`src/rtl/mpadd_pkg.sv`:
```
// Shared types and helpers for the multi-precision add sequencer.
package mpadd_pkg;

  // Native width of the shared ripple-carry adder.
  localparam int LIMB_W = 32;

  // Sequencer states.
  typedef enum logic [1:0] {
    IDLE = 2'd0,
    RUN  = 2'd1,
    DONE = 2'd2
  } state_t;

  // Limb counter width. A single-limb build still needs a 1-bit counter.
  function automatic int cnt_width(input int limbs);
    return (limbs <= 1) ? 1 : $clog2(limbs);
  endfunction

endpackage

```
`src/rtl/fulladder32.sv`:
```
// Ripple-carry adder, BITS wide, with carry-in and carry-out.
module fulladder32 #(
  parameter int BITS = 32
) (
  input  logic [BITS-1:0] a,
  input  logic [BITS-1:0] b,
  input  logic            cin,
  output logic [BITS-1:0] s,
  output logic            cout
);

  // Bit-serial carry ripple from LSB to MSB.
  always_comb begin
    logic c;
    s = '0;
    c = cin;
    for (int i = 0; i < BITS; i++) begin
      s[i] = a[i] ^ b[i] ^ c;
      c    = (a[i] & b[i]) | (c & (a[i] ^ b[i]));
    end
    cout = c;
  end

endmodule

```
`src/rtl/mpadd_seq.sv`:
```
// Multi-precision add sequencer: one shared WIDTH-bit adder processes
// LIMBS limbs, LSB first, with the carry held in a register between limbs.
// Optional macro MPADD_SEQ_SUB_EN adds a 'sub' port for A-B.
module mpadd_seq
  import mpadd_pkg::*;
#(
  parameter int WIDTH = LIMB_W,
  parameter int LIMBS = 4
) (
  input  logic                   clk,
  input  logic                   rst,
  input  logic                   in_valid,
  output logic                   in_ready,
  input  logic [WIDTH*LIMBS-1:0] A,
  input  logic [WIDTH*LIMBS-1:0] B,
  input  logic                   Pin,
`ifdef MPADD_SEQ_SUB_EN
  input  logic                   sub,
`endif
  output logic                   out_valid,
  input  logic                   out_ready,
  output logic [WIDTH*LIMBS-1:0] S,
  output logic                   Pout,
  output logic                   busy
);

  localparam int TOT_W = WIDTH * LIMBS;
  localparam int CNT_W = cnt_width(LIMBS);
  localparam logic [CNT_W-1:0] CNT_LAST = CNT_W'(LIMBS - 1);

  state_t           state;
  logic [CNT_W-1:0] cnt;
  logic [TOT_W-1:0] a_r;
  logic [TOT_W-1:0] b_r;
  logic [TOT_W-1:0] s_r;
  logic             carry_r;

  logic [WIDTH-1:0] a_limb;
  logic [WIDTH-1:0] b_limb;
  logic [WIDTH-1:0] sum_limb;
  logic             sum_cout;
  logic             accept;
  logic             op_sub;

`ifdef MPADD_SEQ_SUB_EN
  assign op_sub = sub;
`else
  assign op_sub = 1'b0;
`endif

  assign accept    = in_valid && (state == IDLE);
  assign in_ready  = (state == IDLE);
  assign out_valid = (state == DONE);
  assign busy      = (state != IDLE);
  assign S         = s_r;
  assign Pout      = carry_r;

  // Select the operand limbs addressed by the limb counter.
  always_comb begin
    a_limb = '0;
    b_limb = '0;
    for (int i = 0; i < LIMBS; i++) begin
      if (cnt == CNT_W'(i)) begin
        a_limb = a_r[i*WIDTH +: WIDTH];
        b_limb = b_r[i*WIDTH +: WIDTH];
      end
    end
  end

  fulladder32 #(
    .BITS(WIDTH)
  ) u_add (
    .a   (a_limb),
    .b   (b_limb),
    .cin (carry_r),
    .s   (sum_limb),
    .cout(sum_cout)
  );

  // Sequencer: capture operands, step one limb per cycle, hold result until taken.
  // Subtraction stores ~B and forces carry-in to 1 (two's complement negate).
  always_ff @(posedge clk or posedge rst) begin
    if (rst) begin
      state   <= IDLE;
      cnt     <= '0;
      a_r     <= '0;
      b_r     <= '0;
      s_r     <= '0;
      carry_r <= 1'b0;
    end else begin
      case (state)
        IDLE: begin
          if (accept) begin
            a_r     <= A;
            b_r     <= op_sub ? ~B : B;
            carry_r <= op_sub ? 1'b1 : Pin;
            cnt     <= '0;
            state   <= RUN;
          end
        end
        RUN: begin
          for (int i = 0; i < LIMBS; i++) begin
            if (cnt == CNT_W'(i)) begin
              s_r[i*WIDTH +: WIDTH] <= sum_limb;
            end
          end
          carry_r <= sum_cout;
          if (cnt == CNT_LAST) begin
            state <= DONE;
          end else begin
            cnt <= cnt + 1'b1;
          end
        end
        DONE: begin
          if (out_ready) begin
            state <= IDLE;
          end
        end
        default: state <= IDLE;
      endcase
    end
  end

endmodule
```
`config.mk`:
```
export PLATFORM = asap7
export DESIGN_NAME = mpadd_seq
export DESIGN_NICKNAME = d
export VERILOG_FILES = /design/src/rtl/mpadd_pkg.sv /design/src/rtl/fulladder32.sv /design/src/rtl/mpadd_seq.sv
export SDC_FILE = /design/constraint.sdc
export NUM_CORES = 1
export LEC_CHECK = 0
export BUFFER_PORTS_ARGS = -buffer_cell BUFx2_ASAP7_75t_R
export CAP_MARGIN = 0
export CORE_ASPECT_RATIO = 1.25
export CORE_MARGIN = 1.5
export CORE_UTILIZATION = 44
export CORNER = BC
export CTS_CLUSTER_DIAMETER = 50
export DETAILED_ROUTE_END_ITERATION = 16
export PLACE_DENSITY = 0.67
export SETUP_SLACK_MARGIN = 20.0
export SLEW_MARGIN = 25
export SYNTH_ARGS = -nofsm -noshare
export SYNTH_HDL_FRONTEND = slang
export SYNTH_SLANG_ARGS = --single-unit
```
`constraint.sdc`:
```
# times in ps, capacitances in fF
create_clock -name clk -period 1535 [get_ports clk]
set_input_delay 383.75 -clock clk [delete_from_list [all_inputs] [get_ports clk]]
set_output_delay 383.75 -clock clk [all_outputs]
set_load 5 [all_outputs]
```
==> results of run 1 <==
-- state kept, by name, summed over array words and instances (netlist names) --
signal  cells
S         128
a_r       128
b_r       128
cnt         2
state       2
Pout        1
-- cells in the mapped netlist (all sizes together) --
cell / instances / area [µm²]
OR3: 3 / 0.262
NOR2: 1 / 0.0875
FA: 32 / 6.53
BUF: 162 / 13.4
AND3: 33 / 2.89
AO32: 1 / 0.117
AOI21: 128 / 14.9
AND2: 3 / 0.262
AO21: 66 / 5.77
NAND3: 1 / 0.292
OR4: 3 / 0.306
OA211: 65 / 7.58
INV: 233 / 10.2
OR2: 64 / 5.60
TIEHI: 1 / 0.0437
OA21: 259 / 26.4
AND5: 64 / 7.46
AND4: 32 / 3.27
OAI21: 64 / 7.46
NAND2: 322 / 28.2
DFFASRHQN: 389 / 147
-- logic make-up after synthesis --
family	Yosys count	share of synthesized area (%)
AOI/OAI and AO/OA	583	21.6
and+or+nand+nor	526	16.8
buffers and inverters	395	8.18
DFF	389	51.1
adders and majority gates	32	2.26
other	1	0.0152
-- power groups by stage --
stage / registers (µW) / logic (µW) / clock network [µW]
after CTS: 855 / 1560 / 283
after detailed placement: 865 / 1550 / 0
after global placement: 862 / 1540 / 0
final: 854 / 1570 / 282
after floorplan: 852 / 1330 / 0
after global routing: 866 / 1630 / 294
-- how the worst min path moves through the flow --
stage,startpoint,to,slack [ps],depth (start not counted)
final,S[33]$_DFFE_PP0P_,S[33]$_DFFE_PP0P_,39,1
after CTS,S[41]$_DFFE_PP0P_,S[41]$_DFFE_PP0P_,40,1
after floorplan,S[61]$_DFFE_PP0P_,S[61]$_DFFE_PP0P_,38,1
after global routing,S[41]$_DFFE_PP0P_,S[41]$_DFFE_PP0P_,40,1
after global placement,S[105]$_DFFE_PP0P_,S[105]$_DFFE_PP0P_,39,1
after detailed placement,S[41]$_DFFE_PP0P_,S[41]$_DFFE_PP0P_,40,1
-- through the flow --
step | util (%) | total power (µW) | area [µm²] | cells | hold slack [ps]
floorplan | - | 2180 | 306 | 2314 | 38.1
global placement | 50.8 | 2400 | 329 | 2774 | 39.3
detailed placement | 50.8 | 2420 | 329 | 2774 | 39.6
CTS | 52.1 | 2690 | 338 | 2810 | 39.7
global route | 52.3 | 2790 | 339 | 2814 | 40.4
finish | 52.3 | 2700 | 339 | 2814 | 39.3
-- routing by layer --
layer	wire length [µm]	GRT usage, %	part of all wire (%)	vias to the layer above
M6	0	0	0	0
M5	369	3.28	5.1	2
M2	2770	25.8	38	11600
M4	841	3.11	12	255
M7	0	0	0	-
M1	-	-	-	7218
M3	3320	19.2	46	1420
-- area by class of cell --
class,count,area (µm²)
clock buffer,30,7.89
clock inverter,6,0.554
fill,3348,309
inverter,233,10.3
multi-input combinational,1141,117
sequential,389,147
tap,210,6.12
tie,389,17.0
timing repair buffer,416,32.1
==> reports/results.tsv, run 1 <==
stage	metric	value	unit
synth	Synth Instances	1926	
synth	Syn Std Cell Area	289	µm²
sta	setup TNS	0	ps
routing	final wirelength	7.30	mm
sta	RSZ-0062 raised after global routing	no	
routing	first drt pass iteration count	4	
clock_tree	Post-CTS Setup Repair Bufs	0	
setup_path	kind of critical path	reg -> reg	
power_and_ir_drop	Net Sw Frac	44.8	%
synth	#FFs+latches synth	389	
power_and_ir_drop	maximum VDD drop	2000	µV
power_and_ir_drop	Seq pwr share	31.6	%
cells_and_area	share of layout cells above drive strength 1	32.6	%
setup_path	crit path capture	S[95]$_DFFE_PP0P_	
setup_path	FF-to-FF End	S[95]$_DFFE_PP0P_	
synth	register area share after synthesis	51.1	%
power_and_ir_drop	Logic pwr share	57.9	%
sta	crit share post-route	86.6	%
run	Max Cap Viol	0	
setup_path	worst r2r src	cnt[0]$_DFFE_PP0P_	
clock_tree	post_cts resized	0	
placement	Buffers on Ports	392	
clock_tree	root buffer cell	BUFx8	
global_route	largest net degree at the start of global routing	132	
die	Core Area	648	µm²
clock_tree	Clock Latency Late Sink	73	ps
sta	Max Freq	752	MHz
sta	final hold viol count	0	
power_and_ir_drop	Leak	0.164	µW
power_and_ir_drop	switching pwr	1210	µW
cells_and_area	nets	2883	
die	Die Width	25.9	µm
placement	RePlAce Congestion	0.576	
setup_path	critical path's largest stage delay	110	ps
setup_path	number of buffers and inverters on the critical path	32	
die	die height	31.6	µm
hold_path	min-delay worst type	reg -> reg	
power_and_ir_drop	pwr/cell area	7970	nW/µm²
global_route	grt total ovfl	0	
sta	Setup WS post-layout	206	ps
setup_path	CP max stage cell	DFFASRHQNx1	
sta	Worst-Margin Slew	261	ps
cells_and_area	commonest cells after routing, fill and taps aside	BUFx2, DFFASRHQNx1, TIEHIx1	
clock_tree	H-tree levels	1	
routing	# DRC	0	
placement	Placement Setup Slack	211	ps
routing	vias per cell	7.27	
power_and_ir_drop	clock power share	10.4	%
setup_path	CP delay by family, top	adder cells	
global_route	vias in the first global route	18100	
setup_path	CP endpoint kind	flop	
routing	drt wl/cell	2.60	µm
routing	DRT iter0 DRCs	645	
setup_path	CP arrival	1382	ps
clock_tree	TritonCTS clock tree	done	
global_route	Total GRT Usage	10.4	%
die	Starting Density	44.6	%
routing	Final ANT Viol Nets	0	
setup_path	Critical Path Most Common Cell	FAx1	
die	Row Count	105	
routing	vias	20500	
sta	slew margin rel.	18.5	%
clock_tree	clk sinks	389	
sta	Setup Viol. Count Final	0	
setup_path	critical path peak fanout	42	
cells_and_area	commonest non-fill, non-tap cell in the layout	BUFx2	
setup_path	crit path from	cnt[0]$_DFFE_PP0P_	
die	num ports	393	
setup_path	worst-case reg-to-reg path depth	68	
clock_tree	hold-fix buffers at CTS	0	
setup_path	Worst EP required	1587	ps
run_status	status	finished, final reports clean	
clock_tree	Max Buffers Root-to-Sink	3	
sta	clk_skew	8.81	ps
setup_path	worst reg-to-reg setup slack	206	ps
setup_path	CP Depth	68	
sta	Max Slew Vio Count	0	
sta	crit path time final	1329	ps
power_and_ir_drop	Internal Power	1490	µW
setup_path	CP startpoint kind	flop	
placement	post-DP HPWL	5.31	mm
synth	synth warn	1	
global_route	first-pass GRT wire length	10.9	mm
synth	Mapped Avg Cell Area	0.150	µm²
cells_and_area	Antenna Cells	0	
cells_and_area	Area growth, synth to finish	17.5	%
clock_tree	Worst-path clk slew	18	ps
synth	post-synth cell types	25	
clock_tree	Num CTS Buffers	20	
die	Die Area	819	µm²
Note: power is estimated with default switching activity, not from simulation.
==> run 2: changes to the inputs <==
--- a/config.mk
+++ b/config.mk
@@ -11,6 +11,7 @@
 export CORE_MARGIN = 1.5
 export CORE_UTILIZATION = 44
 export CORNER = BC
+export CTS_BUF_LIST = BUFx8_ASAP7_75t_R
 export CTS_CLUSTER_DIAMETER = 50
 export DETAILED_ROUTE_END_ITERATION = 16
 export PLACE_DENSITY = 0.67
==> constraint.sdc (replaced) <==
# times in ps, capacitances in fF
create_clock -name clk -period 1535 [get_ports clk]
set_input_delay 383.75 -clock clk [delete_from_list [all_inputs] [get_ports clk]]
set_output_delay 383.75 -clock clk [all_outputs]
set_load 1 [all_outputs]
==> run 2 against run 1 <==
  * Clock skew shrank 3.4 ps
  * Critical path depth is the same
  * First-iteration DRC count grew 5.3%
  * Die area is the same
  * Largest cell class unchanged
  * Final area grew 0.59%
==> reports/results.tsv, run 2 (synthesis results as in run 1) <==
stage	metric	value	unit	change
global_route	largest net degree at the start of global routing	132		unchanged
sta	setup TNS	0	ps	unchanged
cells_and_area	Antenna Cells	0		unchanged
global_route	Total GRT Usage	10.6	%	+0.18 points
cells_and_area	commonest non-fill, non-tap cell in the layout	BUFx2		
setup_path	crit path capture	S[95]$_DFFE_PP0P_		
cells_and_area	fillers	3376		+0.84%
setup_path	number of buffers and inverters on the critical path	32		unchanged
clock_tree	Post-CTS Setup Repair Bufs	0		unchanged
setup_path	FF-to-FF End	S[95]$_DFFE_PP0P_		
clock_tree	Max Buffers Root-to-Sink	3		unchanged
die	Row Count	105		unchanged
clock_tree	Num CTS Buffers	44		+120%
placement	post-DP HPWL	5.31	mm	unchanged
setup_path	CP endpoint kind	flop		
global_route	first-pass GRT wire length	11.0	mm	+1.2%
run_status	status	finished, final reports clean		
global_route	vias in the first global route	18400		+1.3%
cells_and_area	Area growth, synth to finish	18.2	%	
setup_path	worst-case reg-to-reg path depth	68		unchanged
sta	Worst-Margin Slew	319	ps	+57.9 ps
routing	Final ANT Viol Nets	0		unchanged
setup_path	Critical Path Most Common Cell	FAx1		
clock_tree	clk sinks	389		unchanged
sta	final hold viol count	0		unchanged
routing	vias	20700		+1.1%
sta	clk_skew	5.36	ps	-3.45 ps
sta	Max Slew Vio Count	0		unchanged
sta	Max Freq	754	MHz	+0.19%
cells_and_area	share of layout cells above drive strength 1	33.1	%	+0.45 points
sta	crit share post-route	86.4	%	-0.17 points
setup_path	CP delay by family, top	adder cells		
setup_path	CP max stage cell	DFFASRHQNx1		
clock_tree	hold-fix buffers at CTS	0		unchanged
global_route	grt total ovfl	0		unchanged
setup_path	critical path peak fanout	42		unchanged
setup_path	crit path from	cnt[0]$_DFFE_PP0P_		
die	die height	31.6	µm	unchanged
routing	first drt pass iteration count	4		unchanged
setup_path	worst r2r src	cnt[0]$_DFFE_PP0P_		
die	num ports	393		unchanged
hold_path	min-delay worst type	reg -> reg		
cells_and_area	fin util	52.6	%	+0.31 points
run	Max Cap Viol	0		unchanged
sta	Setup Viol. Count Final	0		unchanged
clock_tree	Worst-path clk slew	12	ps	-6 ps
setup_path	CP arrival	1376	ps	-6 ps
clock_tree	H-tree levels	2		+1
setup_path	worst reg-to-reg setup slack	208	ps	+3 ps
cells_and_area	commonest cells after routing, fill and taps aside	BUFx2, DFFASRHQNx1, TIEHIx1		
die	Starting Density	44.6	%	unchanged
clock_tree	root buffer cell	BUFx8		
power_and_ir_drop	pwr/cell area	7720	nW/µm²	-3.2%
routing	# DRC	0		unchanged
routing	final wirelength	7.38	mm	+1.1%
placement	Buffers on Ports	392		unchanged
cells_and_area	nets	2906		+0.80%
power_and_ir_drop	maximum VDD drop	2190	µV	+9.3%
setup_path	critical path's largest stage delay	108	ps	-2 ps
power_and_ir_drop	Leak	0.164	µW	+0.33%
setup_path	CP Depth	68		unchanged
clock_tree	TritonCTS clock tree	done		
die	Core Area	648	µm²	unchanged
setup_path	kind of critical path	reg -> reg		
setup_path	Worst EP required	1584	ps	-3 ps
clock_tree	Clock Latency Late Sink	66	ps	-7 ps
sta	slew margin rel.	0.442	%	-18 points
setup_path	CP startpoint kind	flop		
sta	RSZ-0062 raised after global routing	no		
clock_tree	post_cts resized	0		unchanged
die	Die Area	819	µm²	unchanged
sta	crit path time final	1327	ps	-2.58 ps
routing	DRT iter0 DRCs	679		+5.3%
die	Die Width	25.9	µm	unchanged
placement	RePlAce Congestion	0.576		unchanged
routing	vias per cell	7.26		-0.22%
routing	drt wl/cell	2.59	µm	-0.20%
==> run 2: stage by stage <==
step,cell area (µm²),std cells,worst slack [ps],power (µW),hold slack (ps)
6_report,341,2851,208,2630,39.5
4_1_cts,340,2848,207,2620,39.9
3_5_place_dp,329,2774,211,2320,39.6
2_1_floorplan,306,2314,401,2080,38.1
3_3_place_gp,329,2774,219,2300,39.3
5_1_grt,341,2851,129,2720,40.5
==> run 2: power by group <==
part / internal, µW / switching, µW / leakage (µW)
sequential: 690 / 166 / 0.0480
combinational: 655 / 813 / 0.107
clock: 169 / 136 / 0.00902
==> run 2: metal layers <==
layer / GRT usage (%) / vias up / routed length [µm]
M1: - / 7278 / -
M2: 25.6 / 11700 / 2750
M3: 19.4 / 1465 / 3340
M4: 3.81 / 281 / 891
M5: 3.65 / 2 / 395
M6: 0 / 0 / 0
M7: 0 / - / 0
==> run 2: final cells by class <==
| class | count | area (µm²) | area share [%] |
|---|---|---|---|
| tap | 210 | 6.12 | 1.80 |
| inverter | 233 | 10.3 | 3.02 |
| timing repair buffer | 415 | 31.8 | 9.31 |
| tie | 389 | 17.0 | 4.99 |
| sequential | 389 | 147 | 43.3 |
| multi-input combinational | 1141 | 117 | 34.5 |
| clock buffer | 57 | 9.97 | 2.93 |
| clock inverter | 17 | 0.802 | 0.235 |
==> run 2: how the worst min path moves through the flow <==
stage | startpoint | end | cells past startpoint
6_report | S[33]$_DFFE_PP0P_ | S[33]$_DFFE_PP0P_ | 1
5_1_grt | S[85]$_DFFE_PP0P_ | S[85]$_DFFE_PP0P_ | 1
4_1_cts | S[41]$_DFFE_PP0P_ | S[41]$_DFFE_PP0P_ | 1
3_5_place_dp | S[41]$_DFFE_PP0P_ | S[41]$_DFFE_PP0P_ | 1
3_3_place_gp | S[105]$_DFFE_PP0P_ | S[105]$_DFFE_PP0P_ | 1
2_1_floorplan | S[61]$_DFFE_PP0P_ | S[61]$_DFFE_PP0P_ | 1
==> run 2: worst reg2reg max path, delay by kind of cell (launching register included) <==
kind | cells | stage delay [ps]
simple gates | 1 | 34
compound gates | 3 | 52
fa+ha+maj | 32 | 598
flops | 1 | 108
buf+inv | 32 | 519
==> run 3: changes to the inputs <==
--- a/config.mk
+++ b/config.mk
@@ -5,16 +5,17 @@
 export SDC_FILE = /design/constraint.sdc
 export NUM_CORES = 1
 export LEC_CHECK = 0
+export ABC_AREA = 1
 export BUFFER_PORTS_ARGS = -buffer_cell BUFx2_ASAP7_75t_R
 export CAP_MARGIN = 0
 export CORE_ASPECT_RATIO = 1.25
 export CORE_MARGIN = 1.5
-export CORE_UTILIZATION = 44
+export CORE_UTILIZATION = 59
 export CORNER = BC
 export CTS_BUF_LIST = BUFx8_ASAP7_75t_R
 export CTS_CLUSTER_DIAMETER = 50
 export DETAILED_ROUTE_END_ITERATION = 16
-export PLACE_DENSITY = 0.67
+export PLACE_DENSITY = 0.84
 export SETUP_SLACK_MARGIN = 20.0
 export SLEW_MARGIN = 25
 export SYNTH_ARGS = -nofsm -noshare
==> run 3 against run 2 <==
  * Global-route usage grew 1.6 points
  * Core utilization is 19 points higher
  * Sequential cell count unchanged
  * Area after synthesis rose by 1.6%
  * First-iteration DRC count decreased by 16%
  * Register-to-register slack better by 30 ps
  * Largest cell class unchanged
  * Final area increased by 2.0%
  * Critical path depth did not move
  * Setup slack better by 30 ps
  * Sequential share of layout area down 0.86 points
  * Cell count grew 1.3%
==> reports/results.tsv, run 3 <==
stage	metric	value	unit	change
run_status	status	finished, final reports clean		
sta	final hold viol count	0		unchanged
sta	Min Hold Slack	38.4	ps	-1.10 ps
synth	Syn Std Cell Area	293	µm²	+1.6%
die	Die Width	22.9	µm	-11%
clock_tree	H-tree levels	2		unchanged
synth	xor and xnor area share after synthesis	0	%	unchanged
global_route	grt total ovfl	0		unchanged
setup_path	kind of critical path	reg -> reg		
sta	crit path time final	1297	ps	-29.6 ps
clock_tree	Clock Latency Late Sink	65	ps	about the same
synth	Yosys top cell by area	DFFASRHQNx1		
cells_and_area	Area growth, synth to finish	18.7	%	
routing	vias	19500		-5.7%
synth	synth top area cells	DFFASRHQNx1, AOI21x1, NOR2x1, OAI21x1, INVx1		
routing	DRT iter0 DRCs	569		-16%
synth	most common cell in the netlist	AOI21x1		
synth	synth warn	1		unchanged
synth	#FFs+latches synth	389		unchanged
clock_tree	hold-fix buffers at CTS	0		unchanged
synth	post-synth cell types	21		-16%
clock_tree	Post-CTS Setup Repair Bufs	0		unchanged
global_route	Total GRT Usage	12.2	%	+1.6 points
sta	clk_skew	5.20	ps	-0.163 ps
placement	post-DP HPWL	5.00	mm	-5.7%
die	Starting Density	60.0	%	+15 points
die	die height	27.9	µm	-12%
routing	first drt pass iteration count	5		+1
die	Row Count	91		-13%
sta	Max Slew Vio Count	0		unchanged
setup_path	critical path's largest stage delay	89	ps	-19 ps
cells_and_area	commonest non-fill, non-tap cell in the layout	AOI21x1		
global_route	first-pass GRT wire length	10.0	mm	-9.0%
die	Core Area	488	µm²	-25%
synth	Simple-Gate Fraction of Synth Area	16.2	%	-0.64 points
hold_path	min-delay worst type	reg -> reg		
routing	Final ANT Viol Nets	0		unchanged
synth	share of the synthesized area in the top cell type	50.3	%	-0.78 points
setup_path	Worst EP required	1582	ps	-2 ps
synth	register area share after synthesis	50.3	%	-0.78 points
clock_tree	Max Buffers Root-to-Sink	3		unchanged
setup_path	CP endpoint kind	flop		
sta	Setup Viol. Count Final	0		unchanged
cells_and_area	fillers	2482		-26%
setup_path	CP startpoint kind	flop		
clock_tree	clk sinks	389		unchanged
routing	vias per cell	6.75		-7.0%
clock_tree	Num CTS Buffers	42		-4.5%
placement	RePlAce Congestion	0.594		+3.1%
die	num ports	393		unchanged
synth	Commonest cells post-synth	AOI21x1, DFFASRHQNx1, INVx1		
synth	Synth Instances	1949		+1.2%
setup_path	Critical Path Most Common Cell	FAx1		
setup_path	CP max stage cell	FAx1		
synth	main combinational cell family by area after synthesis	compound AO/OA/AOI/OAI gates		
routing	final wirelength	6.47	mm	-12%
synth	Mapped Avg Cell Area	0.150	µm²	+0.36%
die	Die Area	640	µm²	-22%
cells_and_area	commonest cells after routing, fill and taps aside	AOI21x1, BUFx2, DFFASRHQNx1, TIEHIx1, INVx1		
synth	Async SR Flop Fraction	100	%	unchanged
placement	Buffers on Ports	392		unchanged
clock_tree	Worst-path clk slew	12	ps	about the same
setup_path	critical path peak fanout	37		-12%
sta	Worst-Margin Slew	282	ps	-36.9 ps
cells_and_area	share of layout cells above drive strength 1	21.0	%	-12 points
sta	RSZ-0062 raised after global routing	no		
run	Max Cap Viol	0		unchanged
setup_path	CP arrival	1345	ps	-31 ps
global_route	vias in the first global route	18200		-0.63%
sta	crit share post-route	84.5	%	-1.9 points
sta	setup TNS	0	ps	unchanged
synth	area share of fa/ha/maj cells after synthesis	2.23	%	-0.035 points
cells_and_area	Antenna Cells	0		unchanged
sta	Max Freq	771	MHz	+2.3%
routing	# DRC	0		unchanged
cells_and_area	nets	2973		+2.3%
clock_tree	TritonCTS clock tree	done		
routing	drt wl/cell	2.24	µm	-13%
sta	slew margin rel.	12.0	%	+12 points
synth	Main synth FF type	DFFASRHQNx1		
clock_tree	root buffer cell	BUFx8		
global_route	largest net degree at the start of global routing	138		+4.5%
clock_tree	post_cts resized	0		unchanged
synth	post-synthesis compound-gate area fraction	23.0	%	+1.4 points
run 3: cell types whose count changed after synthesis, sizes merged, moves of 32 or more:
cell	delta
OR2	-64
AND4	-32
AND5	-64
OAI21	+68
AOI21	+284
OA211	-65
INV	+90
AO21	-66
NOR2	+313
OA21	-259
AND3	-33
NAND2	-174
AND2	+50
BUF	-46
run 3: area by class of cell:
class                      count  area [µm²]  share of cell area, %
tie                          389        17.0                   4.89
sequential                   389         147                   42.4
multi-input combinational   1120         122                   34.9
timing repair buffer         415        31.9                   9.18
clock inverter                17       0.948                  0.272
clock buffer                  54        9.45                   2.72
tap                          182        5.31                   1.53
inverter                     323        14.2                   4.08
run 3: layer usage:
layer	GRT usage (%)	wire length, µm	up-vias
M1	-	-	7043
M2	29.7	2280	10600
M3	22.9	2960	1553
M4	4.11	887	259
M5	3.69	341	2
M6	0	0	0
M7	0	0	-
run 3: worst max-delay path, delay by kind of cell (launching register included):
kind	cells	cell delay, ps
AOI/OAI and AO/OA	2	45
and+or+nand+nor	2	74
adders and majority gates	32	630
DFF	1	53
buffers and inverters	32	461
run 3: kinds of logic after synthesis:
kind of cell | after synthesis
other | 1
buffers and inverters | 439
DFF | 389
and+or+nand+nor | 517
adders and majority gates | 32
AOI/OAI and AO/OA | 571
run 3: path summary, 6_finish.rpt:
| check | start | endpoint | slack [ps] | cells past startpoint |
|---|---|---|---|---|
| max | cnt[0]$_DFFE_PP0P_ | S[95]$_DFFE_PP0P_ | 238 | 68 |
| min | b_r[109]$_DFFE_PP0P_ | b_r[109]$_DFFE_PP0P_ | 38 | 1 |
| max reg2reg | cnt[0]$_DFFE_PP0P_ | S[95]$_DFFE_PP0P_ | 238 | 68 |
| min reg2reg | b_r[109]$_DFFE_PP0P_ | b_r[109]$_DFFE_PP0P_ | 38 | 1 |
| max in group asynchronous | rst | b_r[60]$_DFFE_PP0P_ | 877 | 5 |
| min in group asynchronous | rst | S[75]$_DFFE_PP0P_ | 347 | 2 |
run 3: metrics by stage:
step / instance area [µm²] / utilization (%) / worst slack (ps) / std cells
after floorplan: 310 / - / 381 / 2337
after global placement: 336 / 68.8 / 246 / 2814
after detailed placement: 336 / 68.8 / 236 / 2814
after CTS: 347 / 71.0 / 228 / 2885
after global routing: 348 / 71.2 / 174 / 2889
final: 348 / 71.2 / 238 / 2889
Power of run 3 is not shown: default switching activity piles up to over one toggle a cycle in this logic, so the estimate is an artifact.
